$ cat src/rtl/alu_exec_unit_pkg.sv
// Shared widths, opcode encodings and payload types for the integer execute unit.
package alu_exec_unit_pkg;

    localparam int unsigned XLEN      = 32;
    localparam int unsigned ROB_IDX_W = 4;
    localparam int unsigned OP_W      = 6;
    localparam int unsigned DEPTH     = 2;
    localparam int unsigned PTR_W     = $clog2(DEPTH);
    localparam int unsigned CNT_W     = PTR_W + 1;

    localparam logic TRUE  = 1'b1;
    localparam logic FALSE = 1'b0;

    // Opcode 0 and anything above OP_BGEU are treated as unknown.
    typedef enum logic [OP_W-1:0] {
        OP_NOP   = 6'd0,
        OP_ADD   = 6'd1,  OP_SUB   = 6'd2,  OP_AND   = 6'd3,  OP_OR    = 6'd4,
        OP_XOR   = 6'd5,  OP_SLT   = 6'd6,  OP_SLTU  = 6'd7,  OP_SLL   = 6'd8,
        OP_SRL   = 6'd9,  OP_SRA   = 6'd10, OP_ADDI  = 6'd11, OP_ANDI  = 6'd12,
        OP_ORI   = 6'd13, OP_XORI  = 6'd14, OP_SLTI  = 6'd15, OP_SLTIU = 6'd16,
        OP_SLLI  = 6'd17, OP_SRLI  = 6'd18, OP_SRAI  = 6'd19, OP_LUI   = 6'd20,
        OP_AUIPC = 6'd21, OP_JAL   = 6'd22, OP_JALR  = 6'd23, OP_BEQ   = 6'd24,
        OP_BNE   = 6'd25, OP_BLT   = 6'd26, OP_BGE   = 6'd27, OP_BLTU  = 6'd28,
        OP_BGEU  = 6'd29
    } op_e;

    typedef struct packed {
        logic [XLEN-1:0] value;
        logic            is_jump;
        logic            taken;
        logic [XLEN-1:0] target;
    } alu_result_t;

    typedef struct packed {
        alu_result_t          res;
        logic [ROB_IDX_W-1:0] rename;
    } fifo_entry_t;

    // Register-immediate forms take the immediate as their second operand.
    function automatic logic uses_imm(input logic [OP_W-1:0] op);
        return (op >= OP_ADDI) && (op <= OP_SRAI);
    endfunction

endpackage

$ cat src/rtl/alu_core.sv
// Pure combinational ALU / branch / jump evaluation of one issued instruction.
module alu_core
    import alu_exec_unit_pkg::*;
(
    input  logic [OP_W-1:0] op,
    input  logic [XLEN-1:0] rs1,
    input  logic [XLEN-1:0] rs2,
    input  logic [XLEN-1:0] imm,
    input  logic [XLEN-1:0] pc,
    output alu_result_t     res_c
);

    logic [XLEN-1:0] op2;
    logic [XLEN-1:0] pc_imm;
    logic [4:0]      shamt;

    // Decode the opcode into result value and control-transfer fields.
    always_comb begin
        op2    = uses_imm(op) ? imm : rs2;
        shamt  = op2[4:0];
        pc_imm = pc + imm;
        res_c  = '0;
        case (op)
            OP_ADD,  OP_ADDI:  res_c.value = rs1 + op2;
            OP_SUB:            res_c.value = rs1 - op2;
            OP_AND,  OP_ANDI:  res_c.value = rs1 & op2;
            OP_OR,   OP_ORI:   res_c.value = rs1 | op2;
            OP_XOR,  OP_XORI:  res_c.value = rs1 ^ op2;
            OP_SLT,  OP_SLTI:  res_c.value = XLEN'($signed(rs1) < $signed(op2));
            OP_SLTU, OP_SLTIU: res_c.value = XLEN'(rs1 < op2);
            OP_SLL,  OP_SLLI:  res_c.value = rs1 << shamt;
            OP_SRL,  OP_SRLI:  res_c.value = rs1 >> shamt;
            OP_SRA,  OP_SRAI:  res_c.value = XLEN'($signed(rs1) >>> shamt);
            OP_LUI:            res_c.value = imm;
            OP_AUIPC:          res_c.value = pc_imm;
            OP_JAL: begin
                res_c.value   = pc + XLEN'(4);
                res_c.is_jump = TRUE;
                res_c.taken   = TRUE;
                res_c.target  = pc_imm;
            end
            OP_JALR: begin
                res_c.value   = pc + XLEN'(4);
                res_c.is_jump = TRUE;
                res_c.taken   = TRUE;
                res_c.target  = (rs1 + imm) & {{(XLEN-1){1'b1}}, 1'b0};
            end
            OP_BEQ, OP_BNE, OP_BLT, OP_BGE, OP_BLTU, OP_BGEU: begin
                res_c.is_jump = TRUE;
                res_c.target  = pc_imm;
                case (op)
                    OP_BEQ:  res_c.taken = (rs1 == rs2);
                    OP_BNE:  res_c.taken = (rs1 != rs2);
                    OP_BLT:  res_c.taken = ($signed(rs1) < $signed(rs2));
                    OP_BGE:  res_c.taken = ($signed(rs1) >= $signed(rs2));
                    OP_BLTU: res_c.taken = (rs1 < rs2);
                    default: res_c.taken = (rs1 >= rs2);
                endcase
            end
            default: res_c.is_jump = FALSE;
        endcase
    end

endmodule

$ cat src/rtl/alu_exec_unit.sv
// Execute unit: computes results on issue, buffers them in order and hands them to the CDB.
module alu_exec_unit
    import alu_exec_unit_pkg::*;
(
    input  logic                 clk,
    input  logic                 rst,
    input  logic                 rdy,
    input  logic                 jump_wrong,
    input  logic                 alu_enable,
    input  logic [OP_W-1:0]      in_op,
    input  logic [XLEN-1:0]      in_rs1,
    input  logic [XLEN-1:0]      in_rs2,
    input  logic [XLEN-1:0]      in_imm,
    input  logic [XLEN-1:0]      in_pc,
    input  logic [ROB_IDX_W-1:0] in_rd_rename,
    output logic                 alu_ready,
    output logic                 cdb_valid,
    input  logic                 cdb_grant,
    output logic [XLEN-1:0]      cdb_value,
    output logic [ROB_IDX_W-1:0] cdb_rename,
    output logic                 cdb_is_jump,
    output logic                 cdb_taken,
    output logic [XLEN-1:0]      cdb_target
);

    alu_result_t      core_res_c;
    fifo_entry_t      mem   [DEPTH];
    fifo_entry_t      mem_n [DEPTH];
    fifo_entry_t      head_q, head_n;
    logic [PTR_W-1:0] rd_ptr, rd_ptr_n, wr_ptr, wr_ptr_n;
    logic [CNT_W-1:0] count, count_n;
    logic             push_c, pop_c, flush_c;
    logic             valid_n, ready_n;

    alu_core u_core (
        .op    (in_op),
        .rs1   (in_rs1),
        .rs2   (in_rs2),
        .imm   (in_imm),
        .pc    (in_pc),
        .res_c (core_res_c)
    );

    // Next FIFO state; the output register preloads the entry that will be at the head.
    always_comb begin
        flush_c  = rdy && jump_wrong;
        push_c   = rdy && !jump_wrong && alu_enable && alu_ready;
        pop_c    = rdy && !jump_wrong && cdb_valid && cdb_grant;
        mem_n    = mem;
        rd_ptr_n = rd_ptr;
        wr_ptr_n = wr_ptr;
        count_n  = count;
        head_n   = head_q;
        if (flush_c) begin
            rd_ptr_n = '0;
            wr_ptr_n = '0;
            count_n  = '0;
        end else begin
            if (push_c) begin
                mem_n[wr_ptr] = '{res: core_res_c, rename: in_rd_rename};
                wr_ptr_n      = wr_ptr + PTR_W'(1);
            end
            if (pop_c) begin
                rd_ptr_n = rd_ptr + PTR_W'(1);
            end
            count_n = count + CNT_W'(push_c) - CNT_W'(pop_c);
        end
        valid_n = (count_n != '0);
        ready_n = (count_n < CNT_W'(DEPTH));
        if (valid_n) begin
            head_n = mem_n[rd_ptr_n];
        end
    end

    // State and registered CDB outputs; rdy=0 naturally holds everything.
    always_ff @(posedge clk or negedge rst) begin
        if (!rst) begin
            for (int i = 0; i < DEPTH; i++) begin
                mem[i] <= '0;
            end
            rd_ptr    <= '0;
            wr_ptr    <= '0;
            count     <= '0;
            head_q    <= '0;
            cdb_valid <= 1'b0;
            alu_ready <= 1'b1;
        end else begin
            mem       <= mem_n;
            rd_ptr    <= rd_ptr_n;
            wr_ptr    <= wr_ptr_n;
            count     <= count_n;
            head_q    <= head_n;
            cdb_valid <= valid_n;
            alu_ready <= ready_n;
        end
    end

    assign cdb_value   = head_q.res.value;
    assign cdb_rename  = head_q.rename;
    assign cdb_is_jump = head_q.res.is_jump;
    assign cdb_taken   = head_q.res.taken;
    assign cdb_target  = head_q.res.target;

endmodule
$ cat config.mk
export PLATFORM = ihp-sg13g2
export DESIGN_NAME = alu_exec_unit
export DESIGN_NICKNAME = d
export VERILOG_FILES = /design/src/rtl/alu_exec_unit_pkg.sv /design/src/rtl/alu_core.sv /design/src/rtl/alu_exec_unit.sv
export SDC_FILE = /design/constraint.sdc
export NUM_CORES = 1
export LEC_CHECK = 0
export ABC_AREA = 1
export BUFFER_PORTS_ARGS = -buffer_cell sg13g2_buf_2
export CORE_MARGIN = 25
export CORE_UTILIZATION = 50
export CTS_CLUSTER_DIAMETER = 80
export DETAILED_ROUTE_END_ITERATION = 10
export HOLD_SLACK_MARGIN = 0.08
export PLACE_DENSITY = 0.71
export SYNTH_ARGS = -nofsm -noshare
export SYNTH_HDL_FRONTEND = slang
export SYNTH_SLANG_ARGS = --single-unit
$ cat constraint.sdc
create_clock -name clk -period 6.3 [get_ports clk]
set_input_delay 0.945 -clock clk [delete_from_list [all_inputs] [get_ports clk]]
set_output_delay 0.945 -clock clk [all_outputs]
set_load 0.02 [all_outputs]
$ cat ihp-sg13g2_excerpts/config.mk
# Excerpt of ihp-sg13g2/config.mk
# A value set with ?= is a default, which the design's own settings replace.
export DONT_USE_CELLS += \
sg13g2_lgcp_1 \
sg13g2_sighold \
sg13g2_slgcp_1 \
sg13g2_dfrbp_2
export MIN_ROUTING_LAYER    ?= Metal2
export MAX_ROUTING_LAYER    ?= Metal5
$ cat ihp-sg13g2_excerpts/tech.lef
# Excerpt of ihp-sg13g2/lef/sg13g2_tech.lef
LAYER Metal2
  TYPE ROUTING ;
  DIRECTION VERTICAL ;
  PITCH 0.48 ;
  WIDTH 0.20 ;
END Metal2
LAYER Metal3
  TYPE ROUTING ;
  DIRECTION HORIZONTAL ;
  PITCH 0.42 ;
  WIDTH 0.20 ;
END Metal3
LAYER Metal4
  TYPE ROUTING ;
  DIRECTION VERTICAL ;
  PITCH 0.48 ;
  WIDTH 0.20 ;
END Metal4
LAYER Metal5
  TYPE ROUTING ;
  DIRECTION HORIZONTAL ;
  PITCH 0.42 ;
  WIDTH 0.20 ;
END Metal5
# Excerpt of ihp-sg13g2/lef/sg13g2_stdcell.lef
SITE CoreSite
  CLASS CORE ;
  SIZE 0.48 BY 3.78 ;
END CoreSite
$ cat ihp-sg13g2_excerpts/setRC.tcl
# Excerpt of ihp-sg13g2/setRC.tcl
# Resistance in kohm and capacitance in pF, per um of wire. Final timing uses extracted values instead.
set_layer_rc -layer Metal2 -resistance 2.53519E-03 -capacitance 1.69121E-04
set_layer_rc -layer Metal3 -resistance 1.54329E-03 -capacitance 1.82832E-04
set_layer_rc -layer Metal4 -resistance 6.31424E-04 -capacitance 1.66454E-04
set_layer_rc -layer Metal5 -resistance 6.84051E-04 -capacitance 8.57431E-05
set_wire_rc -signal -resistance 2.07259E-03 -capacitance 1.73072E-04
set_wire_rc -clock -resistance 2.48603E-03 -capacitance 1.44812E-04
$ cat ihp-sg13g2_excerpts/cells.lib
/* Parts of the Liberty data used for synthesis and timing (excerpt, values as in the source).
   Cells: for some kinds of gate, the type with the most total area after synthesis of the first
   run. Some cells of the worst setup path after layout of the first run are included. Delay tables
   are given for some arcs of that path, cut to the rows and columns near its slews and loads. Where
   several tables fit an arc's edges, the slowest sets its delay; tables that set no delay on this
   path are left out. Further tables are examples, with their first few index points only. Other
   cells, attributes and tables are omitted. */
/* ihp-sg13g2/lib/sg13g2_stdcell_typ_1p20V_25C.lib */
library (sg13g2_stdcell_typ_1p20V_25C) {
  delay_model : table_lookup;
  capacitive_load_unit (1,pf);
  leakage_power_unit : "1pW";
  time_unit : "1ns";
  voltage_unit : "1V";
  nom_temperature : 25;
  nom_voltage : 1.2;
  operating_conditions (sg13g2_stdcell_typ_1p20V_25C) {
    process : 1;
    temperature : 25;
    voltage : 1.2;
  }
  lu_table_template (TIMING_DELAY_7x7ds1) {
    variable_1 : input_net_transition;
    variable_2 : total_output_net_capacitance;
  }
  power_lut_template (passive_POWER_7x1ds1) {
    variable_1 : input_transition_time;
  }
  cell (sg13g2_a21oi_1) {
    area : 9.072;
    pin (Y) {
      direction : "output";
      function : "!((A1*A2)+B1)";
      timing () {
        related_pin : "A1";
        timing_sense : negative_unate;
        timing_type : combinational;
        cell_rise (TIMING_DELAY_7x7ds1) {
          index_1 ("0.0186, 0.0966, 0.174");
          index_2 ("0.001, 0.0234, 0.039");
          values ( \
            "0.0469102, 0.178703, 0.268736", \
            "0.0726478, 0.211162, 0.301619", \
            "0.0867366, 0.238452, 0.33006" \
          );
        }
      }
    }
    pin (A1) {
      direction : "input";
      capacitance : 0.00301392;
    }
    pin (A2) {
      direction : "input";
      capacitance : 0.00304949;
    }
    pin (B1) {
      direction : "input";
      capacitance : 0.00287829;
    }
  }
  cell (sg13g2_buf_2) {
    area : 9.072;
    pin (X) {
      direction : "output";
      function : "A";
      timing () {
        related_pin : "A";
        timing_sense : positive_unate;
        timing_type : combinational;
        cell_rise (TIMING_DELAY_7x7ds1) {
          index_1 ("0.0186, 0.0966");
          index_2 ("0.001, 0.0468");
          values ( \
            "0.0560683, 0.126202", \
            "0.0935084, 0.164723" \
          );
        }
      }
    }
    pin (A) {
      direction : "input";
      capacitance : 0.00261926;
    }
  }
  cell (sg13g2_dfrbpq_1) {
    area : 48.9888;
    cell_leakage_power : 510.516;
    pin (Q) {
      direction : "output";
      function : "IQ";
    }
    pin (CLK) {
      direction : "input";
      capacitance : 0.00276968;
      internal_power () {
        rise_power (passive_POWER_7x1ds1) {
          index_1 ("0.0186, 0.0966");
          values ( \
            "0.0110468, 0.0106605" \
          );
        }
      }
    }
    pin (D) {
      direction : "input";
      capacitance : 0.00141962;
    }
    pin (RESET_B) {
      direction : "input";
      capacitance : 0.00508666;
    }
    ff (IQ,IQN) {
      clear : "RESET_B'";
      clocked_on : "CLK";
      next_state : "D";
    }
  }
  cell (sg13g2_mux2_1) {
    area : 18.144;
    cell_leakage_power : 246.339;
    pin (X) {
      direction : "output";
      function : "(!S*A0)+(S*A1)";
    }
    pin (A0) {
      direction : "input";
      capacitance : 0.00278055;
    }
    pin (A1) {
      direction : "input";
      capacitance : 0.00288461;
    }
    pin (S) {
      direction : "input";
      capacitance : 0.00505031;
    }
  }
  cell (sg13g2_nand2_1) {
    area : 7.2576;
    cell_leakage_power : 81.2456;
    pin (Y) {
      direction : "output";
      function : "!(A*B)";
      timing () {
        related_pin : "A";
        timing_sense : negative_unate;
        timing_type : combinational;
        cell_rise (TIMING_DELAY_7x7ds1) {
          index_1 ("0.0186, 0.0966");
          index_2 ("0.001, 0.0234");
          values ( \
            "0.022718, 0.0868603", \
            "0.0437056, 0.129513" \
          );
        }
      }
      timing () {
        related_pin : "B";
        timing_sense : negative_unate;
        timing_type : combinational;
        cell_rise (TIMING_DELAY_7x7ds1) {
          index_1 ("0.0186, 0.0966, 0.174");
          index_2 ("0.001, 0.0234, 0.039");
          values ( \
            "0.0264791, 0.090237, 0.133536", \
            "0.0522366, 0.133473, 0.178013", \
            "0.0659379, 0.1681, 0.217453" \
          );
        }
      }
    }
    pin (A) {
      direction : "input";
      capacitance : 0.00288593;
    }
    pin (B) {
      direction : "input";
      capacitance : 0.00297812;
    }
  }
  cell (sg13g2_nor2b_1) {
    area : 9.072;
    pin (Y) {
      direction : "output";
      function : "!(A+!B_N)";
      timing () {
        related_pin : "B_N";
        timing_sense : positive_unate;
        timing_type : combinational;
        cell_rise (TIMING_DELAY_7x7ds1) {
          index_1 ("0.0186, 0.0966");
          index_2 ("0.0234, 0.039, 0.0648");
          values ( \
            "0.203199, 0.292994, 0.441362", \
            "0.236985, 0.327056, 0.475574" \
          );
        }
      }
    }
    pin (A) {
      direction : "input";
      capacitance : 0.00292348;
    }
    pin (B_N) {
      direction : "input";
      capacitance : 0.00226593;
    }
  }
  cell (sg13g2_o21ai_1) {
    area : 9.072;
    cell_leakage_power : 126.64;
    pin (Y) {
      direction : "output";
      function : "!((A1+A2)*B1)";
      timing () {
        related_pin : "B1";
        timing_sense : negative_unate;
        timing_type : combinational;
        when : "(!A1 * A2)";
        cell_rise (TIMING_DELAY_7x7ds1) {
          index_1 ("0.0186, 0.0966");
          index_2 ("0.039, 0.0648");
          values ( \
            "0.156151, 0.242507", \
            "0.200681, 0.287231" \
          );
        }
      }
    }
    pin (A1) {
      direction : "input";
      capacitance : 0.00337155;
    }
    pin (A2) {
      direction : "input";
      capacitance : 0.0033406;
    }
    pin (B1) {
      direction : "input";
      capacitance : 0.00320963;
    }
  }
}
Yosys cells after proc, flatten, opt, wreduce, memory -nomap -nowiden:

Cells that the tools add are included.

* logic and storage cells: 121
* output and inout bits: 72
* bits in registers: 216
* bits of input ports: 144

* bitwise gates (word level): 5
* multiplexer cells: 18
* add/subtract/negate cells: 9
* reduce and logical (&&, ||, !) cells: 23
* shift-type cells: 3
* magnitude comparators: 12
* equal/unequal tests: 31

Operators with widths (number)
* $pmux W32 S13: 1
* $mux W140: 2
* $mux W70: 4
* $bwmux W140: 1
* $lt A32 B32 Y1: 4
* $pmux W33 S3: 1
* $add A32 B32 Y32: 3
* $eq A6 B5 Y1 const B: 14
* $demux W70 S1: 1
* $ge A32 B32 Y1: 2
* $eq A6 B4 Y1 const B: 8
* $add A32 B3 Y32 const B: 1
* $and A32 B32 Y32: 1
* $eq A32 B32 Y1: 1
* $mux W32: 1
* $ne A32 B32 Y1: 1
* $or A32 B32 Y32: 1
* $shl A32 B5 Y32: 1
* $shr A32 B5 Y32: 1
* $sshr A32 B5 Y32: 1
* $sub A32 B32 Y32: 1
* $xor A32 B32 Y32: 1
* $eq A6 B3 Y1 const B: 4
* $reduce_or A2 Y1: 10
* other kinds (19): 35

Longest topological paths before layout:

Gate-level depths: netlist of the first run.

* depth in word-level cells: 11
* mapped depth: 58
* depth with buffers taken out: 57

Cells and area by module:

Synthesis of the first run repeated with hierarchy kept, for this count alone.

* cells, all modules: 3689
* area total of the unflattened synthesis: 41016.3 sq um

Modules (own cells, without submodules)
* alu_core: area an instance 22249.9 sq um, instances 1, cells an instance 2522, seq. area each 0.0 sq um
* alu_exec_unit: area an instance 18766.3 sq um, instances 1, cells an instance 1167, seq. area each 10581.6 sq um

Worst setup path before layout of the first run:

OpenSTA, ideal clock, no wires.

* path type: input port to flip-flop
* start: input port in_op[4]
* end: register head_q (netlist bit cdb_value[30])
* setup time: 0.119 ns
* path buffers: 4
* setup slack: 2.236 ns
* data arrival time: 3.945 ns
* stages: 48
* required time: 6.181 ns
* cell sequence: nor2b_1 buf_8 nand2_2 nand2_2 buf_8 buf_16 o21ai_1 buf_8 inv_16 nand2_1 nand2_2 nand2_1 nand2_2 nand3_1 nand2_2 nand3_1 nand2_2 nand3_1 [... 12 more ...] nand2_2 nand2_2 nand2b_1 nand2_2 nand2b_1 nand2_2 nand2_2 nand3_1 nand2_1 nand3_1 a21oi_1 nor2_2 nor2b_2 nand3_1 nand3_1 nand2_1 nand2_2 nand2_1

* cells in the longest elaborated chain, start to end: 11
* elaborated cells on any way between the ends: 52
* those cells by class: 2 x add/sub; 2 x order compare; 23 x eq/ne; 3 x shift; 8 x mux; 3 x bitwise; 11 x reduce/logical

Ends and longest elaborated chain
* start: declaration: line alu_exec_unit.sv:10 `input logic [OP_W-1:0] in_op,`
* $ge A6 B4 Y1 / $le A6 B5 Y1 (equally long branches): line alu_exec_unit_pkg.sv:41 `return (op >= OP_ADDI) && (op <= OP_SRAI);`
* $logic_and A1 B1 Y1: line alu_exec_unit_pkg.sv:41
* $mux W32: line alu_core.sv:19 `op2 = uses_imm(op) ? imm : rs2;`
* $add A32 B32 Y32 (tied with other cells): line alu_core.sv:24 `OP_ADD, OP_ADDI: res_c.value = rs1 + op2;`
* $pmux W32 S13 (*): line alu_core.sv:23 `case (op)`
* $bwmux W140 (*): line alu_exec_unit.sv:60 `mem_n[wr_ptr] = '{res: core_res_c, rename: in_rd_rename};`
* $mux W140 (*): line alu_exec_unit.sv:59 `if (push_c) begin`
* $mux W140 (*): line alu_exec_unit.sv:54 `if (flush_c) begin`
* $mux W70 (not written as such) (*) (3 in a row): line alu_exec_unit.sv:71 `head_n = mem_n[rd_ptr_n];`
* end signal: assignment: line alu_exec_unit.sv:92 `head_q <= head_n;`
* end: declaration: line alu_exec_unit.sv:29 `fifo_entry_t head_q, head_n;`

Every way passes the cells marked *; elsewhere a longest branch is shown, timed or not. The select of a mux whose other input is x is not followed.
A chain may end at the register's enable or synchronous reset.

Final worst setup path of the first run:

* start: input port in_op[4]
* end: register head_q (netlist bit cdb_value[0])

* cells in the longest elaborated chain, start to end: 11
* elaborated cells on any way between the ends: 54
* those cells by class: 2 x add/sub; 4 x order compare; 23 x eq/ne; 3 x shift; 8 x mux; 3 x bitwise; 11 x reduce/logical

Ends and longest elaborated chain (line)
* $ge A6 B4 Y1 / $le A6 B5 Y1 (equally long branches): alu_exec_unit_pkg.sv:41
* $logic_and A1 B1 Y1: alu_exec_unit_pkg.sv:41
* $mux W32: alu_core.sv:19
* $add A32 B32 Y32 (tied with other cells): alu_core.sv:24
* $pmux W32 S13 (*): alu_core.sv:23
* $bwmux W140 (*): alu_exec_unit.sv:60
* $mux W140 (*): alu_exec_unit.sv:59
* $mux W140 (*): alu_exec_unit.sv:54
* $mux W70 (not written as such) (*) (3 in a row): alu_exec_unit.sv:71

Marks and branches as above.

Use of the excerpt's cells after synthesis of the first run:

Cells by type
* dfrbpq_1: number 216, area of all instances 10581.6 sq um
* nand2_1: number 674, area of all instances 4891.6 sq um
* o21ai_1: number 340, area of all instances 3084.5 sq um
* mux2_1: number 143, area of all instances 2594.6 sq um
* a21oi_1: number 262, area of all instances 2376.9 sq um
* nor2b_1: number 48, area of all instances 435.5 sq um
* buf_2: number 3, area of all instances 27.2 sq um
* other types (32): number 1682, area of all instances 15119.5 sq um
* total: number 3368, area of all instances 39111.3 sq um

Slew, load and delay along the final worst setup path of the first run:

With extracted wires. A load is pins plus wire; the timer also models wire resistance, so a delay can differ from the table's value at that load.

* path type: input port to flip-flop
* input arrival: 0.9450 ns

Arcs
* buf_2: timing arc A->X, transitions rise->rise, input wire delay 0.0000 ns, slew at the input 0.0001 ns, output load 0.0096 pF, arc delay 0.0603 ns, output arrival 1.0053 ns
* nor2b_1: timing arc B_N->Y, transitions rise->rise, input wire delay 0.0001 ns, slew at the input 0.0298 ns, output load 0.0359 pF, arc delay 0.2798 ns, output arrival 1.2852 ns
* nand2_2: timing arc A->Y, transitions rise->fall, input wire delay 0.0003 ns, slew at the input 0.3053 ns, output load 0.0166 pF, arc delay 0.1351 ns, output arrival 1.4206 ns
* nand2_2: timing arc B->Y, transitions fall->rise, input wire delay 0.0001 ns, slew at the input 0.1032 ns, output load 0.0354 pF, arc delay 0.1145 ns, output arrival 1.5352 ns
* buf_1: timing arc A->X, transitions rise->rise, input wire delay 0.0005 ns, slew at the input 0.0958 ns, output load 0.0367 pF, arc delay 0.1858 ns, output arrival 1.7216 ns
* nand2_1: timing arc A->Y, transitions rise->fall, input wire delay 0.0004 ns, slew at the input 0.1551 ns, output load 0.0042 pF, arc delay 0.0810 ns, output arrival 1.8031 ns
* o21ai_1: timing arc B1->Y, transitions fall->rise, input wire delay 0.0000 ns, slew at the input 0.0584 ns, output load 0.0640 pF, arc delay 0.2621 ns, output arrival 2.0652 ns
* nand2_2: timing arc A->Y, transitions rise->fall, input wire delay 0.0007 ns, slew at the input 0.6424 ns, output load 0.0120 pF, arc delay 0.1592 ns, output arrival 2.2250 ns
* nand2_1: timing arc B->Y, transitions fall->rise, input wire delay 0.0001 ns, slew at the input 0.1278 ns, output load 0.0087 pF, arc delay 0.0886 ns, output arrival 2.3137 ns
* nand3_1: timing arc A->Y, transitions rise->fall, input wire delay 0.0001 ns, slew at the input 0.0657 ns, output load 0.0105 pF, arc delay 0.1199 ns, output arrival 2.4337 ns
* nand2_2: timing arc A->Y, transitions fall->rise, input wire delay 0.0001 ns, slew at the input 0.1113 ns, output load 0.0112 pF, arc delay 0.0618 ns, output arrival 2.4956 ns
* nand2_2: timing arc A->Y, transitions rise->fall, input wire delay 0.0001 ns, slew at the input 0.0481 ns, output load 0.0135 pF, arc delay 0.0652 ns, output arrival 2.5610 ns
* [... 26 more ...]
* nand2_2: timing arc A->Y, transitions fall->rise, input wire delay 0.0000 ns, slew at the input 0.0526 ns, output load 0.0144 pF, arc delay 0.0510 ns, output arrival 4.1320 ns
* nand2_2: timing arc A->Y, transitions rise->fall, input wire delay 0.0002 ns, slew at the input 0.0455 ns, output load 0.0061 pF, arc delay 0.0470 ns, output arrival 4.1792 ns
* nand2_2: timing arc A->Y, transitions fall->rise, input wire delay 0.0000 ns, slew at the input 0.0361 ns, output load 0.0164 pF, arc delay 0.0485 ns, output arrival 4.2277 ns
* nand2_1: timing arc A->Y, transitions rise->fall, input wire delay 0.0003 ns, slew at the input 0.0529 ns, output load 0.0141 pF, arc delay 0.0999 ns, output arrival 4.3278 ns
* a21oi_1: timing arc A1->Y, transitions fall->rise, input wire delay 0.0003 ns, slew at the input 0.0937 ns, output load 0.0102 pF, arc delay 0.1284 ns, output arrival 4.4566 ns
* nand3_1: timing arc A->Y, transitions rise->fall, input wire delay 0.0000 ns, slew at the input 0.1206 ns, output load 0.0084 pF, arc delay 0.1252 ns, output arrival 4.5818 ns
* a21oi_1: timing arc A1->Y, transitions fall->rise, input wire delay 0.0001 ns, slew at the input 0.1033 ns, output load 0.0093 pF, arc delay 0.1256 ns, output arrival 4.7076 ns
* nand3_1: timing arc A->Y, transitions rise->fall, input wire delay 0.0001 ns, slew at the input 0.1299 ns, output load 0.0077 pF, arc delay 0.1228 ns, output arrival 4.8305 ns
* nand3_1: timing arc A->Y, transitions fall->rise, input wire delay 0.0001 ns, slew at the input 0.0995 ns, output load 0.0037 pF, arc delay 0.0597 ns, output arrival 4.8903 ns
* nand2_1: timing arc A->Y, transitions rise->fall, input wire delay 0.0000 ns, slew at the input 0.0606 ns, output load 0.0043 pF, arc delay 0.0579 ns, output arrival 4.9483 ns
* nand2_1: timing arc A->Y, transitions fall->rise, input wire delay 0.0000 ns, slew at the input 0.0431 ns, output load 0.0041 pF, arc delay 0.0392 ns, output arrival 4.9876 ns
* o21ai_1: timing arc B1->Y, transitions rise->fall, input wire delay 0.0000 ns, slew at the input 0.0540 ns, output load 0.0023 pF, arc delay 0.0461 ns, output arrival 5.0337 ns

* data arrival time: 5.0337 ns
* required time: 6.4360 ns
* setup slack: 1.4023 ns

==> results.yml, run 1 <==
outcome:
  status: "complete, no violations"
global_route:
  use_metal3_pct: 21.86
  grt_use_metal2_pct: 31.12
  grt_util_all_layers_pct: 13.32
  use_metal4_pct: 1.095
  busiest_layer: "Metal2"
  grt_pass1_vias: 22910
  gr-total-overflow: 0
  grt_max_degree: 9
  grt_antenna_before_repair: 0
  grt_first_pass_wirelength_mm: 164.8
finish:
  fillers: 4702
  areaGrowthSynthToFinish_pct: 7.640
  nNetsFinal: 3784
  n_antenna_cell: 0
  drive_gt1_share_pct: 13.52
  final_common_cell: "nand2_1"
  final_cell_mix: "nand2_1, nor2_1, inv_1"
  utilization_pct: 54.71
clock_tree:
  clkTransAtPathRegs_ns: 0.02
  cts_buffers: 38
  cts_resized: 0
  hold_buffers: 0
  cts_tree: "built"
  cts_setup_buffers: 0
  clock_latency_ns: 0.27
  clockBufferDepth: 3
  h-tree-depth: 3
  cts-root-buf: "buf_16"
  cts_num_sinks: 216
routing:
  viasPerCell: 6.544
  ant_nets: 0
  num_vias: 23860
  metal4_length_mm: 10.58
  wire_per_inst_um: 31.04
  detail_route.first_pass.iterations: 7
  dr_wl_metal3_mm: 51.58
  drc: 0
  wirelength_mm: 113.2
  drtIter0Drc: 2080
  drt-metal2-wl_mm: 50.16
timing:
  rsz0062_at_grt: "false"
  drv_fanout: 0
  setup_viol: 0
  finClkSkew_ns: 0.01063
  setup_ws_ns: 1.402
  period_minus_slack_ns: 4.898
  final.setup.tns_ns: 0
  tightest_slew_ns: 0.7604
  fmax_mhz: 204.2
  fin_crit_sh_pct: 77.74
  hold_viol_final: 0
  slew_violations: 0
  relSlewSlack_pct: 69.67
power:
  seq_power_share_pct: 45.1
  pwr-share-clk_pct: 25.2
  p_leak_uw: 2.345
  ir_drop_mv: 5.163
  swShare_pct: 28.51
  p_switching_uw: 1603
  combinationalPowerShare_pct: 29.7
  power.density_nw_per_um2: 133.5
  power.internal_uw: 4016
  p_total_uw: 5621
floorplan:
  boundaryPins: 216
  dieArea_um2: 108700
  tapCellCount: 0
  initial_core_util_pct: 50.83
  row_count: 73
  die_h_um: 329.7
  coreArea_um2: 76950
  fp.dieW_um: 329.7
placed_design:
  dpl.hpwl_mm: 96.60
  portBuffers: 215
  dpl_worst_slack_ns: 1.257
  gp_congestion: 0.6406
setup_path:
  start_kind: "input port"
  critical_path.most_common_cell: "nand2_2"
  critPathBufInv: 2
  worst-path-max-fanout: 8
  slowest_stage: "nor2b_1"
  critPathMaxStageDelay_ns: 0.28
  startpoint: "in_op[4]"
  arrival_ns: 5.03
  critical_path_class: "in -> reg"
  crit_path_end_kind: "flop"
  worstPathRequired_ns: 6.44
  critPathTopFamily: "simple AND/OR/NAND/NOR gates"
  r2r-start: "alu_ready$_DFF_PN1_"
synth:
  synth_seq_cells: 216
  synth-seq-area-share_pct: 27.06
  synthFlopType: "dfrbpq_1"
  syn_avg_cell_area_um2: 11.61
  ys_warn_count: 1
  netlist_area_um2: 39110
  synth_cells: 3368
  ys_types: 39
  syn_nets: 3512
run:
  cap_violations: 0
worst_hold_path:
  hp-start: "cdb_value[4]$_DFFE_PN0P_"
  min_path_type: "reg -> reg"
[final timing paths]
kind / endpoint / slack [ns] / cells after the start
setup / recovery: cdb_value[0]$_DFFE_PN0P_ / 1.40 / 50
hold / removal: cdb_value[4]$_DFFE_PN0P_ / 0.29 / 2
setup reg to reg: cdb_target[9]$_DFFE_PN0P_ / 3.75 / 11
hold reg to reg: cdb_value[4]$_DFFE_PN0P_ / 0.29 / 2
max in group asynchronous: mem[52]$_DFF_PN0_ / 4.08 / 6
min in group asynchronous: mem[138]$_DFF_PN0_ / 0.97 / 1
[per-stage QoR]
step / hold WS, ns / instances / cell area (µm²)
finish: 0.2857 / 3646 / 42100
global route: 0.2972 / 3646 / 42100
CTS: 0.2911 / 3646 / 42100
detailed placement: 0.2819 / 3600 / 40160
global placement: 0.2792 / 3600 / 40160
floorplan: 0.2796 / 3368 / 39110
[cell type report]
class	count	area, µm²	area share (%)
flip-flops and latches	216	10580	25.13
clock inverters	4	34.47	0.08188
clock buffers	42	1905	4.525
repair buffers	436	3554	8.443
multi-input cells	2540	23620	56.09
inverters	408	2410	5.723
[logic make-up after synthesis]
group / after synthesis / synth area share (%)
XOR/XNOR: 38 / 1.410
AND/OR/NAND/NOR: 1636 / 34.38
multiplexers: 143 / 6.634
AO/OA/AOI/OAI: 723 / 17.95
flip-flops: 216 / 27.06
buffers and inverters: 612 / 12.57
[state kept, by name, indices dropped and copies added, names as in the netlist, 2 cells and up]
signal / count
cdb_rename: 4
cdb_target: 32
cdb_value: 32
count: 2
mem: 140
[power by group through the flow]
| stage | registers (µW) | clock network (µW) | logic, µW |
|---|---|---|---|
| final | 2540 | 1420 | 1670 |
| after global routing | 2560 | 1470 | 1840 |
| after CTS | 2540 | 1420 | 1660 |
| after detailed placement | 2550 | 0 | 1640 |
| after global placement | 2550 | 0 | 1630 |
| after floorplan | 2610 | 0 | 1080 |
[synthesized netlist by cell type, drive strengths merged (5+ instances only)]
master | n | share of area (%)
inv | 408 | 6.2
nor3 | 28 | 0.67
nand3b | 9 | 0.29
a21oi | 267 | 6.3
o21ai | 340 | 7.9
mux2 | 143 | 6.6
a22oi | 45 | 1.2
nand4 | 26 | 0.72
and3 | 5 | 0.16
a21o | 18 | 0.58
nor2 | 410 | 8.1
dfrbpq | 216 | 27
buf | 204 | 6.4
nand2b | 78 | 1.9
xor2 | 14 | 0.52
nand2 | 782 | 16
nor4 | 14 | 0.42
a221oi | 53 | 2.0
nor2b | 50 | 1.2
nand3 | 197 | 4.6
xnor2 | 24 | 0.89
and2 | 33 | 0.77
[worst min-delay path: stages (launching register included)]
cell and delay, ns:
dfrbpq_1 0.17, nand2_1 0.04, o21ai_1 0.04
[routing by layer]
metal	up-vias	share of wire, %
Metal5	-	0.77
Metal4	75	9.3
Metal3	1171	46
Metal2	10940	44
Metal1	11680	-
Note: power is estimated with default switching activity, not from simulation.
==> inputs of run 2 (changes only) <==
- clock period: 6.3 -> 4.67 ns (I/O delays scaled with it)
==> run 2 against run 1 <==
Against the previous run: total power rose by 36%; sequential power rose by 35%; core utilization rose by 0.32 points; die area did not move; sequential cell count did not move; register-to-register slack got worse by 1.4 ns; count of clock-buffer cells in the layout rose by 1; critical path type unchanged; critical endpoint is now cdb_value[31]$_DFFE_PN0P_; largest cell class unchanged.
==> results.yml, run 2 (same netlist as run 1, synthesis figures left out) <==
worst_hold_path:
  min_path_type: "reg -> reg"
  hp-start: "cdb_target[21]$_DFFE_PN0P_"
placed_design:
  dpl_worst_slack_ns: 0.1160
  dpl.hpwl_mm: 96.24
  portBuffers: 215
  gp_congestion: 0.6242
global_route:
  gr-total-overflow: 0
  grt_util_all_layers_pct: 13.29
  grt_pass1_vias: 23030
  grt_antenna_before_repair: 0
  grt_first_pass_wirelength_mm: 164.5
  grt_max_degree: 9
clock_tree:
  cts-root-buf: "buf_16"
  cts_num_sinks: 216
  clkTransAtPathRegs_ns: 0.02
  h-tree-depth: 3
  cts_buffers: 38
  clockBufferDepth: 3
  cts_tree: "built"
  clock_latency_ns: 0.27
finish:
  nNetsFinal: 3806
  largest_reg_flops: 140
  drive_gt1_share_pct: 13.88
  final_common_cell: "nand2_1"
  areaGrowthSynthToFinish_pct: 8.271
  final_cell_mix: "nand2_1, nor2_1, inv_1"
  fillers: 4712
  largest-register: "mem"
  n_antenna_cell: 0
floorplan:
  row_count: 73
  boundaryPins: 216
  coreArea_um2: 76950
  tapCellCount: 0
  die_h_um: 329.7
  initial_core_util_pct: 50.83
  dieArea_um2: 108700
  fp.dieW_um: 329.7
power:
  p_total_uw: 7620
  power.density_nw_per_um2: 179.9
  ir_drop_mv: 5.723
  p_leak_uw: 2.326
outcome:
  status: "complete, no violations"
timing:
  relSlewSlack_pct: 71.75
  setup_ws_ns: 0.3122
  fmax_mhz: 229.5
  drv_fanout: 0
  fin_crit_sh_pct: 93.31
  finClkSkew_ns: 0.006800
  setup_viol: 0
  hold_viol_final: 0
  whs_ns: 0.2848
  period_minus_slack_ns: 4.358
  tightest_slew_ns: 0.7083
  slew_violations: 0
  rsz0062_at_grt: "false"
  final.setup.tns_ns: 0
setup_path:
  worstPathRequired_ns: 4.82
  critPathTopFamily: "simple AND/OR/NAND/NOR gates"
  critical_path_class: "in -> reg"
  crit_path_end_kind: "flop"
  critPathBufInv: 20
  start_kind: "input port"
  critical_path.most_common_cell: "nor2_2"
  r2r-start: "cdb_valid$_DFF_PN0_"
  worst-path-max-fanout: 4
  arrival_ns: 4.50
  startpoint: "in_pc[2]"
  slowest_stage: "a221oi_1"
  critPathMaxStageDelay_ns: 0.34
routing:
  detail_route.first_pass.iterations: 5
  drc: 0
  num_vias: 23790
  ant_nets: 0
  wirelength_mm: 113.4
  drtIter0Drc: 2087
  wire_per_inst_um: 30.91
  viasPerCell: 6.485
run:
  cap_violations: 0
[run 2: cell count changes in the layout (fill, tap and decap cells not counted), sizes merged]
cell	delta
inv	-1
buf	+23
[run 2: area by class of cell]
cell class	instances	area, µm²	area share, %
clock inverters	3	18.14	0.04284
repair buffers	458	3750	8.856
flip-flops and latches	216	10580	24.99
multi-input cells	2540	23640	55.82
inverters	408	2410	5.690
clock buffers	43	1950	4.606
[run 2: per-stage QoR]
step | cell area (µm²) | instances | utilization [%]
2_1_floorplan | 39110 | 3368 | -
3_3_place_gp | 40270 | 3613 | 52.33
3_5_place_dp | 40270 | 3613 | 52.33
4_1_cts | 42240 | 3659 | 54.89
5_1_grt | 42350 | 3668 | 55.03
6_report | 42350 | 3668 | 55.03
[run 2: worst paths after layout]
kind,to,slack [ns],cells after the start
worst max register to register,cdb_target[22]$_DFFE_PN0P_,2.33,17
min in group asynchronous,cdb_target[19]$_DFFE_PN0P_,0.86,2
worst min-delay path,cdb_target[21]$_DFFE_PN0P_,0.28,2
max in group asynchronous,mem[106]$_DFF_PN0_,2.72,6
worst max-delay path,cdb_value[31]$_DFFE_PN0P_,0.31,57
worst min register to register,cdb_target[21]$_DFFE_PN0P_,0.28,2
[run 2: where the power goes]
| group | internal [µW] | switching (µW) | total, µW |
|---|---|---|---|
| combinational | 822 | 1440 | 2260 |
| sequential | 3290 | 129 | 3420 |
| clock | 1340 | 597 | 1940 |
[run 2: per-layer routing]
layer   GRT usage, %  vias to the layer above  wire [µm]
Metal1             -                    11720          -
Metal3         21.83                     1160      51650
Metal4         1.465                       68      11190
Metal2         30.45                    10840      49300
Metal5        0.3322                        -       1230
[run 2: worst reg2reg max path, delay by kind of cell, from the launching register on]
| family | cells | stage delay, ns |
|---|---|---|
| buffers and inverters | 7 | 1.02 |
| AND/OR/NAND/NOR | 5 | 0.57 |
| AO/OA/AOI/OAI | 5 | 0.43 |
| flip-flops | 1 | 0.18 |
[run 2: repair_timing]
item                       in CTS  in global routing
hold buffers                    0                  0
setup buffers                   0                  9
resized for setup               0                  6
setup endpoints to repair       0                  8
==> inputs of run 3 (changes only) <==
--- a/config.mk
+++ b/config.mk
@@ -13,2 +13,3 @@
 export DETAILED_ROUTE_END_ITERATION = 10
+export GPL_TIMING_DRIVEN = 1
 export HOLD_SLACK_MARGIN = 0.08
==> constraint.sdc (replaced) <==
create_clock -name clk -period 4.67 [get_ports clk]
set_input_delay 0.2335 -clock clk [delete_from_list [all_inputs] [get_ports clk]]
set_output_delay 0.2335 -clock clk [all_outputs]
set_load 0.02 [all_outputs]
==> run 3 against run 2 <==
Against the previous run: core utilization fell by 0.78 points; final cell count decreased by 0.79%; cell area is 1.4% lower; combinational power barely moved.
==> results.yml, run 3 (same netlist as run 1, synthesis figures left out) <==
floorplan:
  fp.dieW_um: 329.7
  tapCellCount: 0
  row_count: 73
  initial_core_util_pct: 50.83
  dieArea_um2: 108700
  die_h_um: 329.7
  coreArea_um2: 76950
  boundaryPins: 216
setup_path:
  worst-path-max-fanout: 7
  start_kind: "input port"
  slowest_stage: "o21ai_1"
  arrival_ns: 4.24
  critPathMaxStageDelay_ns: 0.55
  critical_path_class: "in -> reg"
  worstPathRequired_ns: 4.80
  critical_path.most_common_cell: "nand2_2"
  crit_path_end_kind: "flop"
timing:
  finClkSkew_ns: 0.005799
  final.setup.tns_ns: 0
  fin_crit_sh_pct: 87.95
  tightest_slew_ns: 0.6550
  drv_fanout: 0
  fmax_mhz: 243.5
  relSlewSlack_pct: 73.88
  hold_viol_final: 0
  slew_violations: 0
  setup_viol: 0
  period_minus_slack_ns: 4.107
  rsz0062_at_grt: "false"
finish:
  areaGrowthSynthToFinish_pct: 6.736
  largest-register: "mem"
  nNetsFinal: 3782
  n_antenna_cell: 0
  largest_reg_flops: 140
  final_common_cell: "nand2_1"
  final_cell_mix: "nand2_1, nor2_1, inv_1"
  utilization_pct: 54.25
  drive_gt1_share_pct: 13.41
clock_tree:
  cts_resized: 0
  cts_tree: "built"
  cts_setup_buffers: 0
  cts_buffers: 33
  cts-root-buf: "buf_16"
  clock_latency_ns: 0.25
  hold_buffers: 0
  h-tree-depth: 2
  clockBufferDepth: 3
  cts_num_sinks: 216
  clkTransAtPathRegs_ns: 0.03
power:
  p_leak_uw: 2.352
  power.density_nw_per_um2: 174.2
  ir_drop_mv: 8.708
routing:
  viasPerCell: 6.555
  num_vias: 23850
  drtIter0Drc: 2121
  detail_route.first_pass.iterations: 5
  wirelength_mm: 113.1
  wire_per_inst_um: 31.07
  drc: 0
  ant_nets: 0
placed_design:
  portBuffers: 215
  gp_congestion: 0.6407
  dpl.hpwl_mm: 96.16
global_route:
  grt_util_all_layers_pct: 13.29
  grt_max_degree: 9
  grt_first_pass_wirelength_mm: 164.6
  gr-total-overflow: 0
  grt_antenna_before_repair: 0
  grt_pass1_vias: 22910
worst_hold_path:
  min_path_type: "in -> reg"
outcome:
  status: "complete, no violations"
run:
  cap_violations: 0
[run 3: cell types whose count changed in the layout (fill, tap and decap cells not counted)]
cell and delta:
nand2_2 -6, buf_4 -3, buf_16 -9, buf_2 -3, inv_1 -1, buf_1 -13
nand2_1 +6
[run 3: worst paths after layout]
path                                           startpoint                         end  slack [ns]  depth (start not counted)
worst max-delay path                             in_op[1]    cdb_value[0]$_DFFE_PN0P_        0.56                         49
worst min-delay path                      in_rd_rename[3]            mem[3]$_DFF_PN0_        0.19                          3
worst max register to register        cdb_valid$_DFF_PN0_  cdb_target[18]$_DFFE_PN0P_        2.45                         16
worst min register to register  cdb_value[20]$_DFFE_PN0P_   cdb_value[20]$_DFFE_PN0P_        0.29                          2
max in group asynchronous                             rst           mem[83]$_DFF_PN0_        3.18                          6
min in group asynchronous                             rst           mem[28]$_DFF_PN0_        0.25                          1
[run 3: layout make-up]
cell class                 count  area [µm²]
clock buffer                  34        1542
clock inverter                 2       12.70
fill                        4736       35210
inverter                     408        2410
multi-input combinational   2540       23620
sequential                   216       10580
timing repair buffer         439        3585
[run 3: worst max-delay path, delay by kind of cell]
kind / cells / cell delay, ns
and+or+nand+nor: 43 / 3.00
buffers and inverters: 1 / 0.08
AOI/OAI and AO/OA: 5 / 0.94
[run 3: where the power goes]
group / internal, µW / total [µW] / switching (µW)
clock: 1060 / 1600 / 534
combinational: 818 / 2260 / 1440
sequential: 3290 / 3420 / 130
total: 5170 / 7270 / 2100
[run 3: metal layers]
metal   up-vias  track usage (%)  wire [µm]
Metal5        -           0.1424        554
Metal4       32           0.8588      10440
Metal3     1208            22.11      52120
Metal2    10930            30.93      49950
Metal1    11680                -          -
[run 3: metrics by stage]
stage	worst slack (ns)	hold slack [ns]	std cells	power, µW	cell area, µm²
floorplan	1.317	0.2796	3368	4986	39110
global placement	0.5351	0.2794	3603	5638	40190
detailed placement	0.4381	0.2815	3603	5660	40190
CTS	0.7093	0.1394	3639	7258	41750
global route	0.1789	0.1468	3639	7609	41750
finish	0.5629	0.1852	3639	7272	41750
